**config.mk**
```make
export PLATFORM = ihp-sg13g2
export DESIGN_NAME = skid_buffer
export DESIGN_NICKNAME = d
export VERILOG_FILES = /design/src/rtl/skid_buffer.sv
export SDC_FILE = /design/constraint.sdc
export NUM_CORES = 1
export LEC_CHECK = 0
export ABC_AREA = 1
export BUFFER_PORTS_ARGS = -buffer_cell sg13g2_buf_4
export CORE_AREA = 18 18 86 89
export DETAILED_ROUTE_END_ITERATION = 10
export DIE_AREA = 0 0 104 107
export GPL_TIMING_DRIVEN = 0
export PLACE_DENSITY = 0.69
export SYNTH_ARGS = -nofsm -noshare
export SYNTH_HDL_FRONTEND = slang
export SYNTH_SLANG_ARGS = --single-unit
```
**constraint.sdc**
```tcl
create_clock -name clk -period 1 [get_ports clk]
set_input_delay 0.2 -clock clk [delete_from_list [all_inputs] [get_ports clk]]
set_output_delay 0.2 -clock clk [all_outputs]
set_load 0.005 [all_outputs]
```
**src/rtl/skid_buffer.sv**
```systemverilog
// skid_buffer: valid/ready pipeline stage with a two-entry skid register.
//
// Sits directly upstream of enable-gated register stages. It carries
// one word per cycle, and under back-pressure it neither drops nor
// duplicates words. Every handshake output is taken straight from a
// register, so there is no combinational path from out_ready to
// in_ready.
//
// Parameters:
//   size      - data width in bits (>= 1)
//
// Ports:
//   clk       - clock, rising edge
//   rst       - asynchronous reset, active low
//   flush     - synchronous discard of all held words, active high
//   in_valid  - upstream word present
//   in_ready  - stage can accept a word this cycle
//   in_data   - upstream word
//   out_valid - main register holds a word
//   out_ready - downstream accepts out_data this cycle
//   out_data  - word in main register
//   count     - words held (0, 1 or 2)
module skid_buffer #(
    parameter int unsigned size = 8
) (
    input  logic            clk,
    input  logic            rst,
    input  logic            flush,
    input  logic            in_valid,
    output logic            in_ready,
    input  logic [size-1:0] in_data,
    output logic            out_valid,
    input  logic            out_ready,
    output logic [size-1:0] out_data,
    output logic [1:0]      count
);

    logic [size-1:0] r_main_q;
    logic            r_main_v;
    logic [size-1:0] r_skid_q;
    logic            r_skid_v;

    logic w_in_fire;
    logic w_out_fire;

    assign w_in_fire  = in_valid & ~r_skid_v;
    assign w_out_fire = r_main_v & out_ready;

    assign in_ready  = ~r_skid_v;
    assign out_valid = r_main_v;
    assign out_data  = r_main_q;
    assign count     = {1'b0, r_main_v} + {1'b0, r_skid_v};

    // Occupancy is encoded by the two valid bits: main only -> BUSY,
    // both -> FULL, neither -> EMPTY. The skid entry is only ever
    // filled behind a valid main entry, so it always holds the younger
    // word.
    always_ff @(posedge clk or negedge rst) begin
        if (!rst) begin
            r_main_q <= '0;
            r_main_v <= 1'b0;
            r_skid_q <= '0;
            r_skid_v <= 1'b0;
        end else if (flush) begin
            // Data registers keep their contents. Only the valid bits are dropped.
            r_main_v <= 1'b0;
            r_skid_v <= 1'b0;
        end else if (!r_main_v) begin
            // EMPTY
            if (w_in_fire) begin
                r_main_q <= in_data;
                r_main_v <= 1'b1;
            end
        end else if (!r_skid_v) begin
            // BUSY
            if (w_in_fire && w_out_fire) begin
                r_main_q <= in_data;
            end else if (w_in_fire) begin
                r_skid_q <= in_data;
                r_skid_v <= 1'b1;
            end else if (w_out_fire) begin
                r_main_v <= 1'b0;
            end
        end else begin
            // FULL: in_ready is low, so the only possible event is a drain
            // of main. When that happens, the skid word moves up into main.
            if (w_out_fire) begin
                r_main_q <= r_skid_q;
                r_skid_v <= 1'b0;
            end
        end
    end

endmodule

```
==> metrics.cfg, run 1 <==
[critical_path]
critPathTopFamily=buffers and inverters
cp-end-kind=primary output
crit_path_start_kind=register
crit_chain=buf_8 -> buf_16 -> xor2_1 -> buf_4
cpPeakStageDelay_ns=0.23
criticalPathCategory=reg -> out
critPathBufInv=3
cp_max_fo=4
crit_arrival_ns=0.78
crit_slowest_cell=dfrbpq_2
worstPathRequired_ns=0.80

[detailed_routing]
drc=0
routed-wl-metal3_mm=1.53
dr.pass1.iters=4
finalWirelength_mm=3.78
ant_nets=0
wl_per_cell_um=22.5
routed-wl-metal4_um=249
vias_per_cell=5.46
drt-initial-drc-count=56
routedLengthmetal2_mm=2.00
vias=917

[logic_synthesis]
ys_seq_elements=18
synth-xor-area-share_pct=0.874
ys_seq_area_share_pct=53.1
avgSynthCellArea_um2=14.3
synthesis.instances=116
synth_comb_area_leader=simple AND/OR/NAND/NOR gates
netlist_area_mm2=0.00166
synth_nets=129
synth_compound_area_share_pct=1.64
synthMuxAreaShare_pct=0
synthSimpleGateAreaFrac_pct=40.2
synth_cell_types=12
yosysWarnings=1

[sta]
worst_slack_ns=0.0214
period_share_pct=97.9
fmax_mhz=1020
finalSetupViolations=0
clock_skew_ns=0.0104
slew_headroom_pct=89.9
hold_ws_ns=0.141
finalHoldViolations=0
rsz0062_at_grt=true
period_needed_ns=0.979
drv_fanout=0
maxSlewViolCount=0
tightestPinTransition_ns=0.254

[cells_and_area]
mostFrequentLayoutCell=nand2_1
final_cell_mix=nand2_1 (63), buf_4 (27), nand3_1 (16), dfrbpq_1 (16), buf_1 (14)
n_fill_cell=276
fin_nets=181
diodes=0
fin_cells=168
final_cell_area_mm2=0.00234
layout-drive-gt1-share_pct=28.6
area_growth_pct=40.9

[pwr]
net-switching-power_uw=329
p_clk_share_pct=15.3
seqPwrFrac_pct=68.2
p_int_uw=1410
leakage_uw=0.157
peakVddDrop_uv=3530
comb_power_share_pct=16.4
switching_share_pct=18.9
powerDensity_mw_per_mm2=745

[placed_design]
post-dp-hpwl_mm=2.77
dpl-instance-area_mm2=0.00207
place.gp.congestion=0.471
place_ws_ns=-0.0237
portBuffers=24
dpl.cell_count=148

[run]
drv_cap=0

[clock_network]
cts_tree=built
cts_max_level=2
cts-root-buf=buf_2
clk_latency_ns=0.20
cts_buffers=5
ctsHoldBuffers=0
clkTransAtPathRegs_ns=0.07
clock-sinks=18
clockBufferDepth=2

[global_routing]
grt_pass1_vias=905
gr-usage-all-layers_pct=5.00
grt_max_degree=9
grt_pass1_wl_mm=5.65
overflow=0
antenna_found_initial=0

[floorplanning]
core_area_mm2=0.00460
start_util_pct=36.1
die_h_um=107
io_pins=25
row_count=18
die_area_mm2=0.0111
die_w_um=104
taps=0

[min_path]
hold_class=in -> reg

[run_status]
status=completed

==> state kept, by name (all words and copies together) (netlist names) <==
register,count
out_data,8
r_skid_q,8
out_valid,1
r_skid_v,1
==> routing by layer <==
layer   part of all wire, %  vias to the layer above  GRT usage (%)
Metal3                   40                       35           7.06
Metal2                   53                      397           13.7
Metal5                    0                        -              0
Metal1                    -                      485              -
Metal4                  6.6                        0          0.275
==> per-stage QoR <==
step / util (%) / setup TNS, ns / total power (uW)
2_1_floorplan: - / 0 / 1300
3_3_place_gp: 43.6 / 0 / 1440
3_5_place_dp: 44.9 / -0.196 / 1450
4_1_cts: 48.3 / 0 / 1740
5_1_grt: 50.8 / -0.160 / 1830
6_report: 50.8 / 0 / 1740
==> path summary, 6_finish.rpt <==
kind | from | endpoint | slack (ns) | cells after the start
min in group asynchronous | rst | r_skid_v | 0.33 | 2
max in group asynchronous | rst | out_data[7] | 0.34 | 3
worst max-delay path | out_valid | count[0] | 0.02 | 4
worst max register to register | out_valid | r_skid_q[1] | 0.03 | 8
worst min-delay path | flush | out_valid | 0.14 | 2
worst min register to register | r_skid_q[5] | r_skid_q[5] | 0.30 | 2
==> timing repair <==
action,4_1_cts,5_1_grt
setup buffers,2,11
setup endpoints to repair,17,10
resized for setup,13,4
pin swaps,1,3
==> cells in the mapped netlist <==
cell      instances  area (um2)
nand2_1          63         457
inv_1             5        27.2
inv_4             1        10.9
a21oi_1           3        27.2
buf_2             1        9.07
buf_4             1        14.5
xor2_1            1        14.5
nand3_1          16         145
dfrbpq_1         18         882
inv_2             1        7.26
nand2_2           4        43.5
nor2_2            2        21.8
==> cell families (layout without fill, tap and decap cells) <==
kind of cell | Yosys count | in the layout
and+or+nand+nor | 85 | 85
buffers and inverters | 9 | 61
xor gates and xnor gates | 1 | 1
DFF | 18 | 18
AOI/OAI and AO/OA | 3 | 3
==> final cells by class <==
class	count	area, um2	share of cell area, %
Inverter	7	45.4	1.94
Clock buffer	5	45.4	1.94
Timing Repair Buffer	45	595	25.4
Multi-Input combinational cell	89	709	30.3
Sequential cell	18	885	37.9
Clock inverter	2	10.9	0.465
Buffer	2	47.2	2.02
==> power by group through the flow <==
stage / sequential [uW] / clock [uW] / combinational, uW
2_1_floorplan: 1190 / 0 / 101
3_3_place_gp: 1200 / 0 / 239
3_5_place_dp: 1200 / 0 / 251
4_1_cts: 1190 / 276 / 275
5_1_grt: 1200 / 313 / 320
6_report: 1190 / 267 / 286
No activity file was read; power rests on OpenSTA's default activity.
==> run 2: changes to the inputs <==
--- a/config.mk
+++ b/config.mk
@@ -7,11 +7,11 @@
 export LEC_CHECK = 0
 export ABC_AREA = 1
 export BUFFER_PORTS_ARGS = -buffer_cell sg13g2_buf_4
-export CORE_AREA = 18 18 86 89
+export CORE_AREA = 18 18 84 87
 export DETAILED_ROUTE_END_ITERATION = 10
-export DIE_AREA = 0 0 104 107
+export DIE_AREA = 0 0 102 105
 export GPL_TIMING_DRIVEN = 0
-export PLACE_DENSITY = 0.69
+export PLACE_DENSITY = 0.72
 export SYNTH_ARGS = -nofsm -noshare
 export SYNTH_HDL_FRONTEND = slang
 export SYNTH_SLANG_ARGS = --single-unit
==> run 2 against run 1 <==
Sequential power is essentially flat. Register-to-register slack hardly changed. Sequential share of layout area down 0.66 points. Routed wire length up 1.3%. Combinational power rose by 4%. Total power rose by 0.55%. Final cell count up 0.60%. Critical path type unchanged. Critical endpoint unchanged.
==> metrics.cfg, run 2 (synthesis results as in run 1) <==
[cells_and_area]
final_cell_area_mm2=0.00238  ; was 0.00234 mm2
diodes=0  ; unchanged
area_growth_pct=43.4  ; was 40.9%
layout-drive-gt1-share_pct=30.2  ; was 28.6%
multi_input_area_um2=717  ; was 709 um2
mostFrequentLayoutCell=nand2_1  ; unchanged
final_cell_mix=nand2_1 (61), buf_4 (25), nand3_1 (16), dfrbpq_1 (16), buf_1 (14)  ; was nand2_1 (63), buf_4 (27), nand3_1 (16), dfrbpq_1 (16), buf_1 (14)
n_fill_cell=262  ; was 276
regArea_um2=885  ; unchanged
fin_nets=182  ; was 181
fin_cells=169  ; was 168

[global_routing]
gr-usage-all-layers_pct=5.02  ; was 5.00%
grt_max_degree=9  ; unchanged
antenna_found_initial=0  ; unchanged
overflow=0  ; unchanged
grt_pass1_vias=917  ; was 905
grt_pass1_wl_mm=5.75  ; was 5.65 mm

[detailed_routing]
vias_per_cell=5.51  ; was 5.46
ant_nets=0  ; unchanged
dr.pass1.iters=4  ; unchanged
routedLengthmetal2_mm=2.13  ; was 2.00 mm
routed.top_layer=Metal4  ; unchanged
drt-initial-drc-count=91  ; was 56
drc=0  ; unchanged
routed-wl-metal4_um=137  ; was 249 um
routed-wl-metal3_mm=1.57  ; was 1.53 mm
vias=931  ; was 917
wl_per_cell_um=22.7  ; was 22.5 um
finalWirelength_mm=3.83  ; was 3.78 mm

[min_path]
hold_class=in -> reg  ; unchanged

[placed_design]
place.gp.congestion=0.487  ; was 0.471
dpl-instance-area_mm2=0.00206  ; was 0.00207 mm2
portBuffers=24  ; unchanged
post-dp-hpwl_mm=2.78  ; was 2.77 mm
dpl.cell_count=147  ; was 148

[critical_path]
cpPeakStageDelay_ns=0.22  ; was 0.23 ns
worstPathRequired_ns=0.80  ; about the same
critPathBufInv=3  ; unchanged
crit_arrival_ns=0.78  ; about the same
reg2reg_depth=8  ; unchanged
worstReg2RegEnd=r_skid_q[5]  ; was r_skid_q[1]
cp-endpoint=count[0]  ; unchanged
reg2reg_from=r_skid_v  ; was out_valid
cp_max_fo=8  ; was 4
crit_slowest_cell=dfrbpq_2  ; unchanged
cp-end-kind=primary output  ; unchanged
crit_path_start_kind=register  ; unchanged
criticalPathCategory=reg -> out  ; unchanged
crit_chain=buf_8 -> buf_16 -> xor2_1 -> buf_4  ; unchanged
ff2ff_setup_slack_ns=0.04  ; was 0.03 ns
critPathTopFamily=buffers and inverters  ; unchanged
cp_num_cells=4  ; unchanged
crit_start=out_valid  ; unchanged

[pwr]
finalPower_uw=1750  ; was 1740 uW
peakVddDrop_uv=3010  ; was 3530 uV
leakage_uw=0.149  ; was 0.157 uW
powerDensity_mw_per_mm2=736  ; was 745 mW/mm2

[sta]
finalSetupViolations=0  ; unchanged
tightestPinTransition_ns=0.242  ; was 0.254 ns
finalHoldViolations=0  ; unchanged
maxSlewViolCount=0  ; unchanged
slew_headroom_pct=90.4  ; was 89.9%
period_share_pct=97.7  ; was 97.9%
drv_fanout=0  ; unchanged
fmax_mhz=1020  ; about the same
clock_skew_ns=0.0108  ; was 0.0104 ns
rsz0062_at_grt=true  ; unchanged
period_needed_ns=0.977  ; was 0.979 ns

[clock_network]
clkTransAtPathRegs_ns=0.05  ; was 0.07 ns
cts_tree=built  ; unchanged
cts_max_level=2  ; unchanged
clock-sinks=18  ; unchanged
clk_latency_ns=0.19  ; was 0.20 ns
cts-root-buf=buf_2  ; unchanged
clockBufferDepth=2  ; unchanged
cts_buffers=5  ; unchanged

[floorplanning]
io_pins=25  ; unchanged
core_area_mm2=0.00447  ; was 0.00460 mm2
die_h_um=105  ; was 107 um
die_w_um=102  ; was 104 um
die_area_mm2=0.0107  ; was 0.0111 mm2
taps=0  ; unchanged
row_count=18  ; unchanged
start_util_pct=37.1  ; was 36.1%

[run]
drv_cap=0  ; unchanged

[run_status]
status=completed  ; unchanged

==> run 2: final cells by class <==
class	count	share of cell area, %
flip-flops and latches	18	37.2
multi-input cells	89	30.1
repair buffers	46	26.4
plain buffers	2	1.98
clock buffers	5	1.91
inverters	7	1.91
clock inverters	2	0.457
==> run 2: worst min-delay path by stage <==
stage                     cells past startpoint  slack, ns         from     endpoint
after CTS                                     2       0.15        flush    out_valid
after floorplan                               1       0.25        flush    out_valid
after global placement                        2       0.28  r_skid_q[3]  r_skid_q[3]
after global routing                          2       0.13        flush    out_valid
final                                         2       0.16        flush    out_valid
after detailed placement                      2       0.28  r_skid_q[3]  r_skid_q[3]
==> run 2: metrics by stage <==
step           worst slack (ns)  setup TNS, ns  hold WS, ns  utilization, %
6_report                 0.0225              0        0.156            53.2
4_1_cts                0.000347              0        0.145            49.4
5_1_grt                 -0.0263         -0.148        0.134            53.2
2_1_floorplan             0.238              0        0.253               -
3_5_place_dp            -0.0280         -0.242        0.279            46.0
3_3_place_gp             0.0786              0        0.277            44.9
==> run 2: metal layers <==
| metal | track usage (%) | vias to the layer above |
|---|---|---|
| Metal1 | - | 484 |
| Metal2 | 14.0 | 425 |
| Metal3 | 6.98 | 22 |
| Metal4 | 0.283 | 0 |
| Metal5 | 0 | - |
==> run 2: power breakdown <==
part / switching (uW) / internal (uW)
registers: 46.0 / 1140
logic: 127 / 170
clock network: 160 / 105
==> run 2: what timing repair did <==
item,CTS,global route
gates cloned,0,0
setup buffers,1,14
hold buffers,0,0
endpoints found under the setup margin,12,17
pin swaps,1,4
endpoints found under the hold margin,0,0
gates resized for setup,13,8
==> run 3: changes to the inputs <==
--- a/config.mk
+++ b/config.mk
@@ -8,6 +8,7 @@
 export ABC_AREA = 1
 export BUFFER_PORTS_ARGS = -buffer_cell sg13g2_buf_4
 export CORE_AREA = 18 18 84 87
+export CTS_CLUSTER_SIZE = 8
 export DETAILED_ROUTE_END_ITERATION = 10
 export DIE_AREA = 0 0 102 105
 export GPL_TIMING_DRIVEN = 0
==> constraint.sdc (replaced) <==
create_clock -name clk -period 1.2 [get_ports clk]
set_input_delay 0.24 -clock clk [delete_from_list [all_inputs] [get_ports clk]]
set_output_delay 0.24 -clock clk [all_outputs]
set_load 0.005 [all_outputs]
==> run 3 against run 2 <==
Clock skew grew 0.0010 ns. Final cell count shrank 8.9%. Clock power shrank 17%. Register-to-register slack gained 0.18 ns. First-iteration DRC count grew 13%. Combinational power shrank 29%.
==> metrics.cfg, run 3 (synthesis results as in run 1) <==
[detailed_routing]
vias=870  ; was 931
routed-wl-metal3_mm=1.46  ; was 1.57 mm
drc=0  ; unchanged
ant_nets=0  ; unchanged
drt-initial-drc-count=103  ; was 91
routedLengthmetal2_mm=1.87  ; was 2.13 mm
dr.pass1.iters=4  ; unchanged
vias_per_cell=5.65  ; was 5.51
wl_per_cell_um=22.8  ; was 22.7 um
routed-wl-metal4_um=157  ; was 137 um
finalWirelength_mm=3.51  ; was 3.83 mm

[critical_path]
crit_slowest_cell=dfrbpq_2  ; unchanged
cp-end-kind=primary output  ; unchanged
worstPathRequired_ns=0.96  ; was 0.80 ns
cp_max_fo=8  ; unchanged
criticalPathCategory=reg -> out  ; unchanged
crit_path_start_kind=register  ; unchanged
cpMostUsedCell=buf_4
crit_arrival_ns=0.88  ; was 0.78 ns
critPathBufInv=3  ; unchanged
crit_chain=buf_2 -> buf_4 -> xor2_1 -> buf_4  ; was buf_8 -> buf_16 -> xor2_1 -> buf_4
cpPeakStageDelay_ns=0.22  ; about the same
critPathTopFamily=buffers and inverters  ; unchanged

[cells_and_area]
area_growth_pct=28.2  ; was 43.4%
layout-drive-gt1-share_pct=27.9  ; was 30.2%
n_fill_cell=283  ; was 262
regArea_um2=885  ; unchanged
fin_util_pct=47.6  ; was 53.2%
fin_nets=167  ; was 182
diodes=0  ; unchanged
mostFrequentLayoutCell=nand2_1  ; unchanged
final_cell_mix=nand2_1 (63), buf_4 (26), nand3_1 (16), dfrbpq_1 (16)  ; was nand2_1 (61), buf_4 (25), nand3_1 (16), dfrbpq_1 (16), buf_1 (14)
multi_input_area_um2=709  ; was 717 um2

[clock_network]
ctsHoldBuffers=0  ; unchanged
cts_max_level=2  ; unchanged
clockBufferDepth=2  ; unchanged
clkTransAtPathRegs_ns=0.05  ; about the same
cts-root-buf=buf_2  ; unchanged
clk_latency_ns=0.19  ; about the same
cts_tree=built  ; unchanged
clock-sinks=18  ; unchanged
postCtsSetupBuffers=0  ; was 1
cts_buffers=5  ; unchanged

[run]
drv_cap=0  ; unchanged

[sta]
slew_headroom_pct=90.5  ; was 90.4%
maxSlewViolCount=0  ; unchanged
period_needed_ns=1.12
clock_skew_ns=0.0118  ; was 0.0108 ns
tns_ns=0  ; unchanged
finalHoldViolations=0  ; unchanged
drv_fanout=0  ; unchanged
finalSetupViolations=0  ; unchanged
tightestPinTransition_ns=0.239  ; was 0.242 ns
rsz0062_at_grt=false  ; was true
period_share_pct=93.2
fmax_mhz=894

[global_routing]
grtUsagemetal3_pct=6.95  ; was 6.98%
antenna_found_initial=0  ; unchanged
busiest_layer=Metal2  ; unchanged
grt_max_degree=9  ; unchanged
gr-usage-all-layers_pct=4.93  ; was 5.02%
grt_pass1_vias=890  ; was 917
grt.metal4_usage_pct=0  ; was 0.283%
metal2_usage_pct=13.9  ; was 14.0%
overflow=0  ; unchanged
grt_pass1_wl_mm=5.64  ; was 5.75 mm

[floorplanning]
row_count=18  ; unchanged
die_w_um=102  ; unchanged
die_h_um=105  ; unchanged
start_util_pct=37.1  ; unchanged
die_area_mm2=0.0107  ; unchanged
taps=0  ; unchanged
io_pins=25  ; unchanged
core_area_mm2=0.00447  ; unchanged

[pwr]
p_int_uw=1160  ; was 1420 uW
peakVddDrop_uv=5450  ; was 3010 uV
seqPwrFrac_pct=69.7  ; was 67.9%
net-switching-power_uw=268  ; was 334 uW
leakage_uw=0.157  ; was 0.149 uW
powerDensity_mw_per_mm2=669  ; was 736 mW/mm2
switching_share_pct=18.8  ; was 19.0%
comb_power_share_pct=14.7  ; was 17.0%
p_clk_share_pct=15.6  ; was 15.2%

[placed_design]
portBuffers=24  ; unchanged
post-dp-hpwl_mm=2.78  ; unchanged
place.gp.congestion=0.487  ; unchanged

[run_status]
status=completed  ; unchanged

[min_path]
hold_class=in -> reg  ; unchanged

[run 3: worst paths after layout]
path | depth (start not counted) | slack, ns | from | endpoint
worst max-delay path | 4 | 0.08 | out_valid | count[0]
worst min-delay path | 2 | 0.19 | flush | out_valid
worst max register to register | 7 | 0.22 | r_skid_v | out_data[3]
worst min register to register | 2 | 0.30 | r_skid_q[5] | r_skid_q[5]
max in group asynchronous | 2 | 0.65 | rst | out_data[3]
min in group asynchronous | 1 | 0.25 | rst | out_data[4]
[run 3: cell type report]
| class | instances | area share [%] |
|---|---|---|
| flip-flops and latches | 18 | 41.6 |
| repair buffers | 31 | 19.2 |
| clock inverters | 2 | 0.512 |
| plain buffers | 2 | 1.11 |
| inverters | 7 | 2.13 |
| clock buffers | 5 | 2.13 |
| multi-input cells | 89 | 33.3 |
[run 3: repair_timing]
action / CTS / global route
pin swaps: 0 / 1
gates resized for setup: 3 / 2
setup endpoints to repair: 1 / 1
[run 3: power by group through the flow]
stage	Combinational (uW)	Sequential (uW)	Clock, uW
2_1_floorplan	84.4	996	0
3_3_place_gp	198	1000	0
3_5_place_dp	209	1000	0
4_1_cts	212	992	228
5_1_grt	235	1000	249
6_report	210	992	222
[run 3: routing by layer]
metal	vias up	share of wire, %
Metal3	26	42
Metal4	2	4.5
Metal2	389	53
Metal5	-	0.46
Metal1	453	-
[run 3: metrics by stage]
step | power (uW) | worst slack [ns] | instances | area [um2] | hold slack [ns]
6_report | 1420 | 0.0818 | 154 | 2130 | 0.190
5_1_grt | 1480 | 0.0198 | 154 | 2130 | 0.174
4_1_cts | 1430 | 0.0455 | 154 | 2120 | 0.185
3_5_place_dp | 1210 | 0.138 | 147 | 2060 | 0.279
3_3_place_gp | 1200 | 0.239 | 140 | 2010 | 0.277
2_1_floorplan | 1080 | 0.425 | 116 | 1660 | 0.266
